File: config.mk
export PLATFORM = asap7
export DESIGN_NAME = imem_loader
export DESIGN_NICKNAME = d
export VERILOG_FILES = /design/src/rtl/imem_loader.sv
export SDC_FILE = /design/constraint.sdc
export NUM_CORES = 1
export LEC_CHECK = 0
export ABC_AREA = 1
export BUFFER_PORTS_ARGS = -buffer_cell BUFx2_ASAP7_75t_R
export CAP_MARGIN = 5
export CELL_PAD_IN_SITES_DETAIL_PLACEMENT = 0
export CELL_PAD_IN_SITES_GLOBAL_PLACEMENT = 1
export CORE_MARGIN = 0.75
export CORE_UTILIZATION = 40
export CORNER = TC
export DETAILED_ROUTE_END_ITERATION = 10
export PLACE_DENSITY = 0.74
export REMOVE_ABC_BUFFERS = 1
export SYNTH_ARGS = -nofsm -noshare
export SYNTH_HDL_FRONTEND = slang
export SYNTH_SLANG_ARGS = --single-unit
File: constraint.sdc
# times in ps, capacitances in fF
create_clock -name iw_clk -period 650 [get_ports iw_clk]
set_clock_uncertainty 5 [all_clocks]
set_input_delay 130 -clock iw_clk [delete_from_list [all_inputs] [get_ports iw_clk]]
set_output_delay 130 -clock iw_clk [all_outputs]
set_load 3 [all_outputs]
File: src/rtl/imem_loader.sv
// Purpose : boot loader; assembles a framed byte stream into imem words and holds the core in reset until RUN.
// Latency : last byte of a word accepted on edge k -> ow_mem_we high for the one cycle following that edge.
// Backpressure: ow_rx_ready is high except during the single WRITE cycle; no input buffering.
//
// Ports:
//   iw_clk, iw_rst_n            clock, asynchronous active-low reset
//   iw_rx_data/valid, ow_rx_ready   byte stream in, valid/ready handshake
//   ow_mem_we/addr/wdata        imem write port (one strobe per word)
//   ow_core_rst                 active-high reset hold to the core
//   ow_busy                     high while a frame is being received
//   ow_err                      sticky error (bad idle byte or checksum)
module imem_loader #(
    parameter int          DATA_W   = 24,
    parameter int          ADDR_W   = 24,
    parameter logic [7:0]  CMD_LOAD = 8'hA5,
    parameter logic [7:0]  CMD_RUN  = 8'h5A
) (
    input  logic              iw_clk,
    input  logic              iw_rst_n,
    input  logic [7:0]        iw_rx_data,
    input  logic              iw_rx_valid,
    output logic              ow_rx_ready,
    output logic              ow_mem_we,
    output logic [ADDR_W-1:0] ow_mem_addr,
    output logic [DATA_W-1:0] ow_mem_wdata,
    output logic              ow_core_rst,
    output logic              ow_busy,
    output logic              ow_err
);

    localparam int BPW = DATA_W / 8;
    localparam int BPA = ADDR_W / 8;
    localparam logic [7:0] BPW_LAST = 8'(BPW - 1);
    localparam logic [7:0] BPA_LAST = 8'(BPA - 1);

    localparam logic [2:0] ST_IDLE  = 3'd0;
    localparam logic [2:0] ST_ADDR  = 3'd1;
    localparam logic [2:0] ST_CNT   = 3'd2;
    localparam logic [2:0] ST_DATA  = 3'd3;
    localparam logic [2:0] ST_WRITE = 3'd4;
    localparam logic [2:0] ST_CSUM  = 3'd5;
    localparam logic [2:0] ST_RUN   = 3'd6;

    logic [2:0]        state_q;
    logic [7:0]        bcnt_q;      // byte index within the current field
    logic [ADDR_W-1:0] addr_q;
    logic [15:0]       cnt_q;       // words still to be written
    logic [DATA_W-1:0] word_sh_q;   // word under assembly
    logic [DATA_W-1:0] wdata_q;     // last complete word, presented to imem
    logic [7:0]        csum_q;
    logic              err_q;
    logic              core_rst_q;

    logic              rx_fire;
    logic [ADDR_W-1:0] addr_next;
    logic [DATA_W-1:0] word_next;
    logic [15:0]       cnt_next;

    assign rx_fire = iw_rx_valid && ow_rx_ready;

    // Fields arrive LSB first: each new byte enters at the top and the
    // register shifts right, so after the last byte the first one is at bit 0.
    always_comb begin
        logic [ADDR_W+7:0] addr_cat;
        logic [DATA_W+7:0] word_cat;
        addr_cat  = {iw_rx_data, addr_q};
        word_cat  = {iw_rx_data, word_sh_q};
        addr_next = addr_cat[ADDR_W+7:8];
        word_next = word_cat[DATA_W+7:8];
        cnt_next  = {iw_rx_data, cnt_q[15:8]};
    end

    always_ff @(posedge iw_clk or negedge iw_rst_n) begin
        if (!iw_rst_n) begin
            state_q    <= ST_IDLE;
            bcnt_q     <= '0;
            addr_q     <= '0;
            cnt_q      <= '0;
            word_sh_q  <= '0;
            wdata_q    <= '0;
            csum_q     <= '0;
            err_q      <= 1'b0;
            core_rst_q <= 1'b1;
        end else begin
            case (state_q)
                ST_IDLE: begin
                    if (rx_fire) begin
                        if (iw_rx_data == CMD_LOAD) begin
                            state_q <= ST_ADDR;
                            err_q   <= 1'b0;
                            csum_q  <= '0;
                            bcnt_q  <= '0;
                        end else if (iw_rx_data == CMD_RUN) begin
                            state_q    <= ST_RUN;
                            core_rst_q <= 1'b0;
                        end else begin
                            err_q <= 1'b1;
                        end
                    end
                end
                ST_ADDR: begin
                    if (rx_fire) begin
                        addr_q <= addr_next;
                        if (bcnt_q == BPA_LAST) begin
                            bcnt_q  <= '0;
                            state_q <= ST_CNT;
                        end else begin
                            bcnt_q <= bcnt_q + 8'd1;
                        end
                    end
                end
                ST_CNT: begin
                    if (rx_fire) begin
                        cnt_q <= cnt_next;
                        if (bcnt_q == 8'd1) begin
                            bcnt_q  <= '0;
                            state_q <= (cnt_next == 16'd0) ? ST_CSUM : ST_DATA;
                        end else begin
                            bcnt_q <= bcnt_q + 8'd1;
                        end
                    end
                end
                ST_DATA: begin
                    if (rx_fire) begin
                        word_sh_q <= word_next;
                        csum_q    <= csum_q ^ iw_rx_data;
                        if (bcnt_q == BPW_LAST) begin
                            bcnt_q  <= '0;
                            wdata_q <= word_next;
                            state_q <= ST_WRITE;
                        end else begin
                            bcnt_q <= bcnt_q + 8'd1;
                        end
                    end
                end
                ST_WRITE: begin
                    // Address wraps silently at 2^ADDR_W.
                    addr_q  <= addr_q + 1'b1;
                    cnt_q   <= cnt_q - 16'd1;
                    state_q <= (cnt_q > 16'd1) ? ST_DATA : ST_CSUM;
                end
                ST_CSUM: begin
                    if (rx_fire) begin
                        if (iw_rx_data != csum_q) begin
                            err_q <= 1'b1;
                        end
                        state_q <= ST_IDLE;
                    end
                end
                ST_RUN: begin
                    // Only a new load is meaningful here; everything else is dropped.
                    if (rx_fire && (iw_rx_data == CMD_LOAD)) begin
                        state_q    <= ST_ADDR;
                        core_rst_q <= 1'b1;
                        err_q      <= 1'b0;
                        csum_q     <= '0;
                        bcnt_q     <= '0;
                    end
                end
                default: begin
                    state_q <= ST_IDLE;
                end
            endcase
        end
    end

    assign ow_rx_ready  = (state_q != ST_WRITE);
    assign ow_mem_we    = (state_q == ST_WRITE);
    assign ow_mem_addr  = addr_q;
    assign ow_mem_wdata = wdata_q;
    assign ow_core_rst  = core_rst_q;
    assign ow_busy      = (state_q != ST_IDLE) && (state_q != ST_RUN);
    assign ow_err       = err_q;

endmodule

* Word level (Yosys, flattened, before mapping) *
Index checks and enable logic that the tools add are counted.

word-level totals
  bits in registers = 109
  logic and storage cells = 105
  input bits = 11
  output and inout port bits = 53

operators by class
  multiplexer cells = 40
  equality and inequality tests = 29
  bitwise logic cells = 1
  $lt $le $gt $ge = 1
  add/subtract/negate cells = 3
  reduce and logical (&&, ||, !) cells = 22

operators by type and width
  cell                                                             count
  two-way mux 8 bit                                                8
  case mux 24 bit (2 select lines)                                 1
  two-way mux 3 bit                                                13
  case mux 16 bit (2 select lines)                                 1
  case mux 8 bit (4 select lines)                                  1
  inequality test 2 bit (second input constant)                    13
  adder 24 x 1 -> 24 bit (second input constant)                   1
  two-way mux 24 bit                                               1
  case mux 8 bit (3 select lines)                                  1
  case mux 3 bit (7 select lines)                                  1
  greater-than comparator 16 x 1 -> 1 bit (second input constant)  1
  zero test 16 bit                                                 1
  two-way mux 16 bit                                               1
  subtractor 16 x 1 -> 16 bit (second input constant)              1
  inequality test 3 bit (second input constant)                    4
  AND reduction 6 bit                                              2
  two-way mux 1 bit                                                10
  AND reduction 10 bit                                             1
  AND reduction 5 bit                                              2
  == test 3 bit (second input constant)                            3
  nonzero test 3 bit                                               3
  adder 8 x 1 -> 8 bit (second input constant)                     1
  == test 8 x 1 -> 1 bit (second input constant)                   1
  == test 8 x 2 -> 1 bit (second input constant)                   1
  other kinds (16)                                                 23

* Longest topological paths before layout *
Gate-level depths: netlist of the first run.

  depth after elaboration = 5
  gate-level depth with buffers = 10
  mapped depth without buffers = 10

* Worst setup path after synthesis of the first run *
No wires, ideal clock.

  path type = reg-to-output
  start point = reg state_q[2]
  end point = out ow_mem_we
  slack = 290.7 ps
  arrival = 224.3 ps
  required time = 515.0 ps
  path buffers = 4
  cell stages (with the launch flop) = 7
  path through = DFFASRHQNx1 > BUFx6f > INVx5 > AND3x1 > BUFx2 > BUFx2 > BUFx2

on the way
  cells in the longest elaborated chain, start to end = 1

RTL lines
  element                   RTL line  RTL
  start: declaration        44        logic [2:0] state_q;
  start signal: assignment  117       state_q <= (cnt_next == 16'd0) ? ST_CSUM : ST_DATA;
  start signal: assignment  140       state_q <= (cnt_q > 16'd1) ? ST_DATA : ST_CSUM;
  == test 3 bit             168       assign ow_mem_we = (state_q == ST_WRITE);
  end: declaration          23        output logic ow_mem_we,

No other way between the ends.

* Final worst setup path of the first run *
Ends and elaborated chain as after synthesis.

==> results.txt, run 1 <==
----------------------------------------------------
[Clock network]
  Number of H-tree levels ... 3
  Post-CTS Setup Inserts ... 0
  TritonCTS clock tree ... built
  Number of buffers inserted by hold repair at cts ... 0
  Max Buffers Root-to-Sink ... 2
  Clk sink count ... about 100
  Clock latency at the later pin of the worst-skew pair ... between 60 and 70 ps
  CTS buffer count ... 9
  Clk slew on worst S/H paths ... ~30 ps
  Master cell of the clock root buffer ... BUFx4
  Post-CTS Resized ... 0

[STA]
  Transition at the pin with the smallest max-transition slack ... 206.0 ps
  Final max-slew violation count ... 0
  Tcrit/Tclk final ... 0.7786
  Shortest period the worst path allows ... 506.1 ps
  Fin Setup TNS ... 0 ps
  Number of hold violations in the final report ... 0
  Unrepaired setup endpoints after global routing ... no
  F_max ... between 1500 and 2000 MHz
  Minimum setup slack in the final design ... around 140 ps
  Worst slew margin ... 0.3563
  Final-report setup violation count ... 0

[Logic synthesis]
  Simple-gate area share of the yosys netlist ... 0.2599
  Area share of the leading cell type in the synthesized netlist ... 0.3979
  Post-synthesis async set-or-reset flop share ... 1.000
  Main flop type after synthesis ... DFFASRHQNx1
  Leading post-synthesis cells by cell area ... DFFASRHQNx1, NOR2x1, AO21x1
  Seq/Total Area, Yosys ... 0.3979
  Library cells used by synthesis ... 35
  Post-synthesis share of cell area spent on xor and xnor gates ... 0.03501
  Total standard cell area after synthesis ... between 90 and 100 um2
  Flip-flop and latch count after synthesis ... 101
  Avg Synthesized Cell Area ... about 0.13 um2
  Count of yosys warnings during synthesis ... 1
  Complex-gate fraction of the synthesized area ... 0.2270
  Post-synthesis adder-cell area fraction ... 0
  Gate count of the mapped netlist ... 730
  Main combinational cell family by area after synthesis ... simple AND/OR/NAND/NOR gates
  Synth area leader ... DFFASRHQNx1

[Placed design]
  Standard cell area after detailed placement ... around 110 um2
  HPWL after detailed placement ... 1.417 mm
  Count of input and output buffers ... 63
  Routability Congestion ... between 0.5 and 0.6
  Setup Slack @ Placement ... about 180 ps

[Route]
  Wire length on M2 ... about 800 um
  M4 Routed Length ... approximately 120 um
  Detail-routed via count per cell ... approximately 6.6
  M3 Wirelength ... 940 um
  Routed WL per cell ... between 1.5 and 2 um
  Drt first-iter violations ... 146
  DRC errors left ... 0
  Routed via count ... around 6.6k
  Total wirelength of the detailed-routed design ... between 1.5 and 2 mm
  Antenna Violating Nets Remaining ... 0
  Router iterations before antenna repair ... 6

[Die]
  Die area ... 289.3 um2
  Number of primary I/O pins ... 64
  Die Y ... 17.01 um
  X dimension of the die ... ~17 um
  Core Region ... between 200 and 250 um2
  Rows ... 57
  Initial core utilization ... 0.4034

[Power]
  Worst vdd rail ir drop ... 2.928 mV
  Power density over the cells ... around 9500 mW/mm2
  Design Power ... a little over 1000 uW
  Static Leak ... a little over 0.07 uW

[Cells and area]
  Layout Utilization ... 0.4513
  Cell area after layout ... around 110 um2
  Share of post-route cells with drive strength above 1 ... 0.2007
  NumNets Final ... 883
  Post-synthesis to final-layout area growth ... 11.88%
  Most used cells in the layout excluding fill and tap cells ... DFFASRHQNx1, TIEHIx1, INVx1
  Inserted Diodes ... 0
  Fill count ... 1344

[Critical path]
  Sort of element at the end of the critical path ... output port
  Worst-path cell chain ... INVx5, AND3x1, BUFx3, BUFx2
  Critical-path maximum fanout ... about 40
  Slowest cell on the critical path ... DFFASRHQNx1
  Arr. time, crit path ... between 300 and 400 ps
  Setup crit start kind ... register
  Peak per-stage delay on the critical path ... between 90 and 100 ps
  Worst Path Class, Setup ... reg2out
  Data required, critical path ... around 520 ps

[Global routing]
  Global-route wire length before repair ... slightly above 3 mm
  Total global routing track utilization ... 0.08272
  Vias in the first global route ... about 6k
  Largest net degree at the start of global routing ... between 50 and 60
  Congestion Overflow GR ... 0

[Run]
  Max-cap violations ... 0

[Hold path]
  Type of the worst min-delay path ... reg2reg

[Outcome]
  Status ... finished, final reports clean

----------------------------------------------------
-- sequential cells by signal, indices dropped and copies added (netlist names) --
register	count
cnt_q	16
bcnt_q	8
csum_q	8
ow_err	1
ow_core_rst	1
word_sh_q	16
state_q	3
ow_mem_wdata	24
ow_mem_addr	24
-- logic make-up (layout without fill, tap and decap cells) --
logic type	after synthesis	in the layout
AO/OA/AOI/OAI	205	205
flip-flops	101	101
XOR/XNOR	21	21
AND/OR/NAND/NOR	265	265
other	1	101
buffers and inverters	137	184
-- per-layer routing --
layer | track usage | up-vias | part of all wire
M5 | 0.01574 | 0 | 0.019
M1 | - | 2543 | -
M2 | 0.2033 | 3702 | 0.42
M7 | 0 | - | 0
M6 | 0 | 0 | 0
M4 | 0.01724 | 53 | 0.064
M3 | 0.1678 | 287 | 0.49
-- synthesized netlist by cell type (2+ instances only) --
cell and n:
BUFx3 6, AND2x2 21, AND3x1 20, XOR2x2 14, OAI21x1 58, BUFx6f 5, DFFASRHQNx1 101, OA21x2 12
NAND2x2 3, NOR2x2 2, AO21x1 81, OA211x2 2, AO21x2 10, NAND2x1 80, AOI22x1 3, NOR3x1 7
BUFx2 22, AOI21x1 20, OR3x1 26, OAI22x1 4, NAND3x1 13, NOR2x1 87, INVx2 6, AND4x1 3
INVx1 95, XNOR2x2 7, OA22x2 14
-- cell type report --
cell class / instances / area [um2] / share of cell area
Sequential cell: 101 / 38.29 / 0.3557
Clock buffer: 10 / 1.123 / 0.01043
Tap cell: 114 / 3.324 / 0.03088
Inverter: 103 / 4.695 / 0.04361
Clock inverter: 6 / 0.7436 / 0.006908
Timing Repair Buffer: 65 / 4.841 / 0.04497
Tie cell: 101 / 4.418 / 0.04104
Multi-Input combinational cell: 491 / 50.21 / 0.4665
-- per-stage QoR --
step                      std cells  hold slack [ps]
final                           991            51.88
after floorplan                 796            51.71
after detailed placement        975            54.01
after CTS                       991            52.41
after global routing            991            53.32
after global placement          975            54.35
-- critical path, delay by kind of cell, from the launching register on --
| kind | cells | cell delay [ps] |
|---|---|---|
| DFF | 1 | 99 |
| and+or+nand+nor | 1 | 37 |
| buffers and inverters | 3 | 151 |
-- final timing paths --
path	startpoint	to	slack [ps]	cells past startpoint
min in group asynchronous	iw_rst_n	ow_mem_wdata[3]	77	1
worst min-delay path	word_sh_q[9]	word_sh_q[9]	52	1
worst max-delay path	state_q[2]	ow_mem_we	144	4
worst max register to register	state_q[2]	ow_mem_wdata[14]	187	7
max in group asynchronous	iw_rst_n	state_q[1]	447	2
worst min register to register	word_sh_q[9]	word_sh_q[9]	52	1
-- where the power goes --
| group | switching (uW) | internal [uW] | leakage (uW) | total (uW) |
|---|---|---|---|---|
| clock | 66.1 | 36.5 | 0.00201 | 103 |
| sequential | 77.4 | 281 | 0.0167 | 358 |
| combinational | 338 | 223 | 0.0517 | 561 |
(Power assumes the default switching activity.)
==> run 2, diff against run 1 <==
- clock period: 650 -> 530 ps (I/O delays scaled with it)
==> results.txt, run 2 (same netlist as run 1, synthesis figures left out) <==
----------------------------------------------------
[Route]
  Drt first-iter violations ... between 100 and 150
  Routed via count ... between 6k and 7k
  Detail-routed via count per cell ... around 6.6
  Router iterations before antenna repair ... 3
  Antenna Violating Nets Remaining ... 0
  Total wirelength of the detailed-routed design ... approximately 1.9 mm
  DRC errors left ... 0
  Routed WL per cell ... about 1.9 um

[Critical path]
  Sort of element at the end of the critical path ... output port
  Reg2reg end ... ow_mem_addr[21]
  Setup crit start kind ... register
  Peak per-stage delay on the critical path ... approximately 100 ps
  Worst Path Class, Setup ... reg2out
  Slowest cell on the critical path ... DFFASRHQNx1
  Setup slack of the most critical reg-to-reg path ... roughly 120 ps
  Worst R2R Path Depth ... 6
  Worst reg2reg path startpoint ... state_q[2]
  Arr. time, crit path ... around 360 ps
  Data required, critical path ... 419 ps
  Worst-path cell chain ... INVx5, AND3x1, INVx1, BUFx2
  Critical-path maximum fanout ... 18

[Power]
  Power density over the cells ... ~12000 mW/mm2
  Portion of total power attributed to the clock network ... 0.103
  Switching power total ... ~590 uW
  Net switching share of the total power ... 0.4694
  Gate power share ... 0.549
  Static Leak ... between 0.07 and 0.08 uW
  Design Power ... around 1300 uW
  Share of power burned in registers ... 0.348
  Cell internal pwr ... 668.5 uW
  Worst vdd rail ir drop ... approximately 3.2 mV

[Die]
  Number of primary I/O pins ... 64
  Rows ... 57
  Initial core utilization ... 0.4034
  X dimension of the die ... 17.01 um
  Core Region ... between 200 and 250 um2
  Die area ... a little under 300 um2
  Die Y ... around 17 um

[Clock network]
  Post-CTS Resized ... 0
  CTS buffer count ... 9
  Post-CTS Setup Inserts ... 0
  Number of buffers inserted by hold repair at cts ... 0
  Master cell of the clock root buffer ... BUFx4
  Number of H-tree levels ... 3
  Clk slew on worst S/H paths ... between 30 and 40 ps
  Max Buffers Root-to-Sink ... 2
  Clk sink count ... between 100 and 150
  TritonCTS clock tree ... built
  Clock latency at the later pin of the worst-skew pair ... roughly 69 ps

[STA]
  Final max-slew violation count ... 0
  Transition at the pin with the smallest max-transition slack ... around 170 ps
  F_max ... 2144 MHz
  Worst slew margin ... 0.4612
  Final-report setup violation count ... 0
  Number of hold violations in the final report ... 0
  Fin Setup TNS ... 0 ps
  Shortest period the worst path allows ... around 470 ps
  Unrepaired setup endpoints after global routing ... no
  Tcrit/Tclk final ... 0.8801

[Run]
  Max-cap violations ... 0

[Cells and area]
  Inserted Diodes ... 0
  Share of post-route cells with drive strength above 1 ... 0.2079
  NumNets Final ... ~890
  Layout Utilization ... 0.4544
  Most used cells in the layout excluding fill and tap cells ... DFFASRHQNx1, TIEHIx1, INVx1
  Fill count ... 1308
  Post-synthesis to final-layout area growth ... 12.65%

[Placed design]
  Routability Congestion ... 0.5513
  Count of input and output buffers ... 63
  HPWL after detailed placement ... roughly 1.4 mm

[Global routing]
  Total global routing track utilization ... 0.08324
  Congestion Overflow GR ... 0
  Vias in the first global route ... 6046
  Global-route wire length before repair ... 3.046 mm
  Largest net degree at the start of global routing ... 53

[Outcome]
  Status ... finished, final reports clean

[Hold path]
  Type of the worst min-delay path ... in2async

----------------------------------------------------
## run 2: critical path: cells and delay by family, from the launching register on
| family | cells | cell delay, ps |
|---|---|---|
| flip-flops | 1 | 100 |
| AND/OR/NAND/NOR | 1 | 84 |
| buffers and inverters | 3 | 98 |
## run 2: layout make-up
| cell class | count | area (um2) | area share |
|---|---|---|---|
| Multi-Input combinational cell | 491 | 50.21 | 0.4633 |
| Sequential cell | 101 | 38.29 | 0.3532 |
| Timing Repair Buffer | 73 | 5.540 | 0.05112 |
| Inverter | 103 | 4.695 | 0.04331 |
| Tie cell | 101 | 4.418 | 0.04076 |
| Tap cell | 114 | 3.324 | 0.03067 |
| Clock buffer | 11 | 1.196 | 0.01103 |
| Clock inverter | 5 | 0.7144 | 0.006591 |
## run 2: worst max path at each step
| stage | start | to |
|---|---|---|
| floorplan | state_q[2] | ow_rx_ready |
| global placement | state_q[2] | cnt_q[2] |
| detailed placement | state_q[2] | cnt_q[2] |
| CTS | state_q[2] | ow_rx_ready |
| global route | state_q[2] | ow_rx_ready |
| finish | state_q[2] | ow_rx_ready |
## run 2: metrics by stage
step,area [um2],setup slack [ps],instances,hold WS (ps)
3_5_place_dp,106.5,126.0,983,53.82
5_1_grt,108.4,45.77,999,48.06
4_1_cts,108.4,61.45,999,52.12
6_report,108.4,63.55,999,50.51
2_1_floorplan,97.61,-5.825,796,51.71
3_3_place_gp,106.5,128.0,983,53.24
## run 2: routing by layer
layer	routed length [um]	GRT usage	up-vias
M6	0	0	0
M2	824	0.2083	3768
M7	0	0	-
M1	-	-	2559
M3	929	0.1660	251
M5	43	0.01675	0
M4	111	0.01627	53
## run 2: power by group through the flow
stage / sequential (uW) / clock, uW / combinational, uW
global placement: 446 / 0 / 693
finish: 439 / 130 / 691
detailed placement: 446 / 0 / 695
global route: 447 / 140 / 730
CTS: 440 / 133 / 696
floorplan: 433 / 0 / 569
==> run 3, diff against run 2 <==
- CTS_BUF_LIST: default -> BUFx16f_ASAP7_75t_R
- GPL_ROUTABILITY_DRIVEN: default -> 0
==> results.txt, run 3 (same netlist as run 1, synthesis figures left out) <==
----------------------------------------------------
[Critical path]
  Sort of element at the end of the critical path ... output port
  Arr. time, crit path ... about 330 ps
  Worst Path Class, Setup ... reg2out
  Setup crit start kind ... register
  Data required, critical path ... around 420 ps
  Critical-path maximum fanout ... 18

[Global routing]
  Vias in the first global route ... 6063
  Total global routing track utilization ... 0.08348
  Congestion Overflow GR ... 0
  Largest net degree at the start of global routing ... 53
  Global-route wire length before repair ... about 3.1 mm

[Route]
  Detail-routed via count per cell ... roughly 6.7
  Drt first-iter violations ... 123
  Routed via count ... 6644
  M4 Routed Length ... between 100 and 150 um
  Antenna Violating Nets Remaining ... 0
  Wire length on M2 ... 823 um
  Highest routed layer ... M5
  Routed WL per cell ... 1.912 um
  DRC errors left ... 0
  Router iterations before antenna repair ... 3
  M3 Wirelength ... just over 900 um
  Total wirelength of the detailed-routed design ... between 1.5 and 2 mm

[Die]
  Die area ... roughly 290 um2
  Number of primary I/O pins ... 64
  X dimension of the die ... 17.01 um
  Core Region ... roughly 240 um2
  Rows ... 57
  Initial core utilization ... 0.4034
  Die Y ... approximately 17 um

[STA]
  Tcrit/Tclk final ... 0.8348
  Unrepaired setup endpoints after global routing ... no
  Transition at the pin with the smallest max-transition slack ... 176.0 ps
  Minimum setup slack in the final design ... 87.55 ps
  F_max ... between 2000 and 2500 MHz
  Fin Setup TNS ... 0 ps
  Shortest period the worst path allows ... between 400 and 500 ps
  Final-report setup violation count ... 0
  Number of hold violations in the final report ... 0
  Final max-slew violation count ... 0
  Worst slew margin ... 0.4500

[Placed design]
  HPWL after detailed placement ... between 1 and 1.5 mm
  Setup Slack @ Placement ... 126.0 ps
  Count of input and output buffers ... 63
  Standard cell area after detailed placement ... between 100 and 150 um2

[Cells and area]
  Share of post-route cells with drive strength above 1 ... 0.2068
  Inserted Diodes ... 0
  Post-synthesis to final-layout area growth ... 14.52%
  Cell area after layout ... 110.2 um2
  Most used cells in the layout excluding fill and tap cells ... DFFASRHQNx1, TIEHIx1, INVx1
  NumNets Final ... 891

[Clock network]
  Clk slew on worst S/H paths ... approximately 13 ps
  TritonCTS clock tree ... built
  CTS buffer count ... 9
  Clk sink count ... between 100 and 150
  Post-CTS Setup Inserts ... 0
  Clock latency at the later pin of the worst-skew pair ... 49 ps
  Max Buffers Root-to-Sink ... 2
  Post-CTS Resized ... 0
  Master cell of the clock root buffer ... BUFx16f
  Number of H-tree levels ... 3
  Number of buffers inserted by hold repair at cts ... 0

[Power]
  Worst vdd rail ir drop ... 3.307 mV
  Design Power ... roughly 1400 uW
  Static Leak ... 0.07509 uW
  Power density over the cells ... between 10000 and 15000 mW/mm2

[Run]
  Max-cap violations ... 0

[Outcome]
  Status ... finished, final reports clean

[Hold path]
  Type of the worst min-delay path ... reg2reg

----------------------------------------------------
==> run 3: cell count changes in the layout (fill, tap and decap cells not counted), sizes merged <==
cell  change
INV       +2
BUF       -2
==> run 3: worst max-delay path, stage by stage (launching register included) <==
cell and delay, ps:
DFFASRHQNx1 95, INVx5 39, AND3x1 84, INVx1 27
BUFx2 31
==> run 3: layout make-up <==
class,count,area (um2)
clock buffers,9,2.887
clock inverters,7,0.8165
fillers,1299,128.3
inverters,103,4.695
multi-input cells,491,50.21
flip-flops and latches,101,38.29
well taps,114,3.324
tie cells,101,4.418
repair buffers,73,5.540
==> run 3: power breakdown <==
part           switching (uW)  internal (uW)  leakage, uW
sequential               94.5            348       0.0167
clock                    96.4            123      0.00531
combinational             414            278       0.0531
total                     605            749       0.0751
==> run 3: path summary, 6_finish.rpt <==
| check | slack (ps) | endpoint | cells after the start | from |
|---|---|---|---|---|
| setup / recovery | 88 | ow_rx_ready | 4 | state_q[2] |
| hold / removal | 53 | word_sh_q[9] | 1 | word_sh_q[9] |
| setup reg to reg | 121 | ow_mem_addr[21] | 6 | state_q[2] |
| hold reg to reg | 53 | word_sh_q[9] | 1 | word_sh_q[9] |
| max in group asynchronous | 321 | cnt_q[0] | 2 | iw_rst_n |
| min in group asynchronous | 73 | ow_mem_wdata[12] | 1 | iw_rst_n |
==> run 3: metrics by stage <==
step                std cells  hold WS [ps]  utilization
floorplan                 796         51.71            -
global placement          983         53.24       0.4464
detailed placement        983         53.82       0.4464
global route              999         54.47       0.4619
finish                    999         52.97       0.4619
CTS                       999         53.50       0.4619
==> run 3: layer usage <==
layer	vias to the layer above	global-route usage
M5	0	0.02061
M6	0	0
M2	3782	0.2081
M1	2559	-
M3	248	0.1666
M4	55	0.01338
M7	-	0
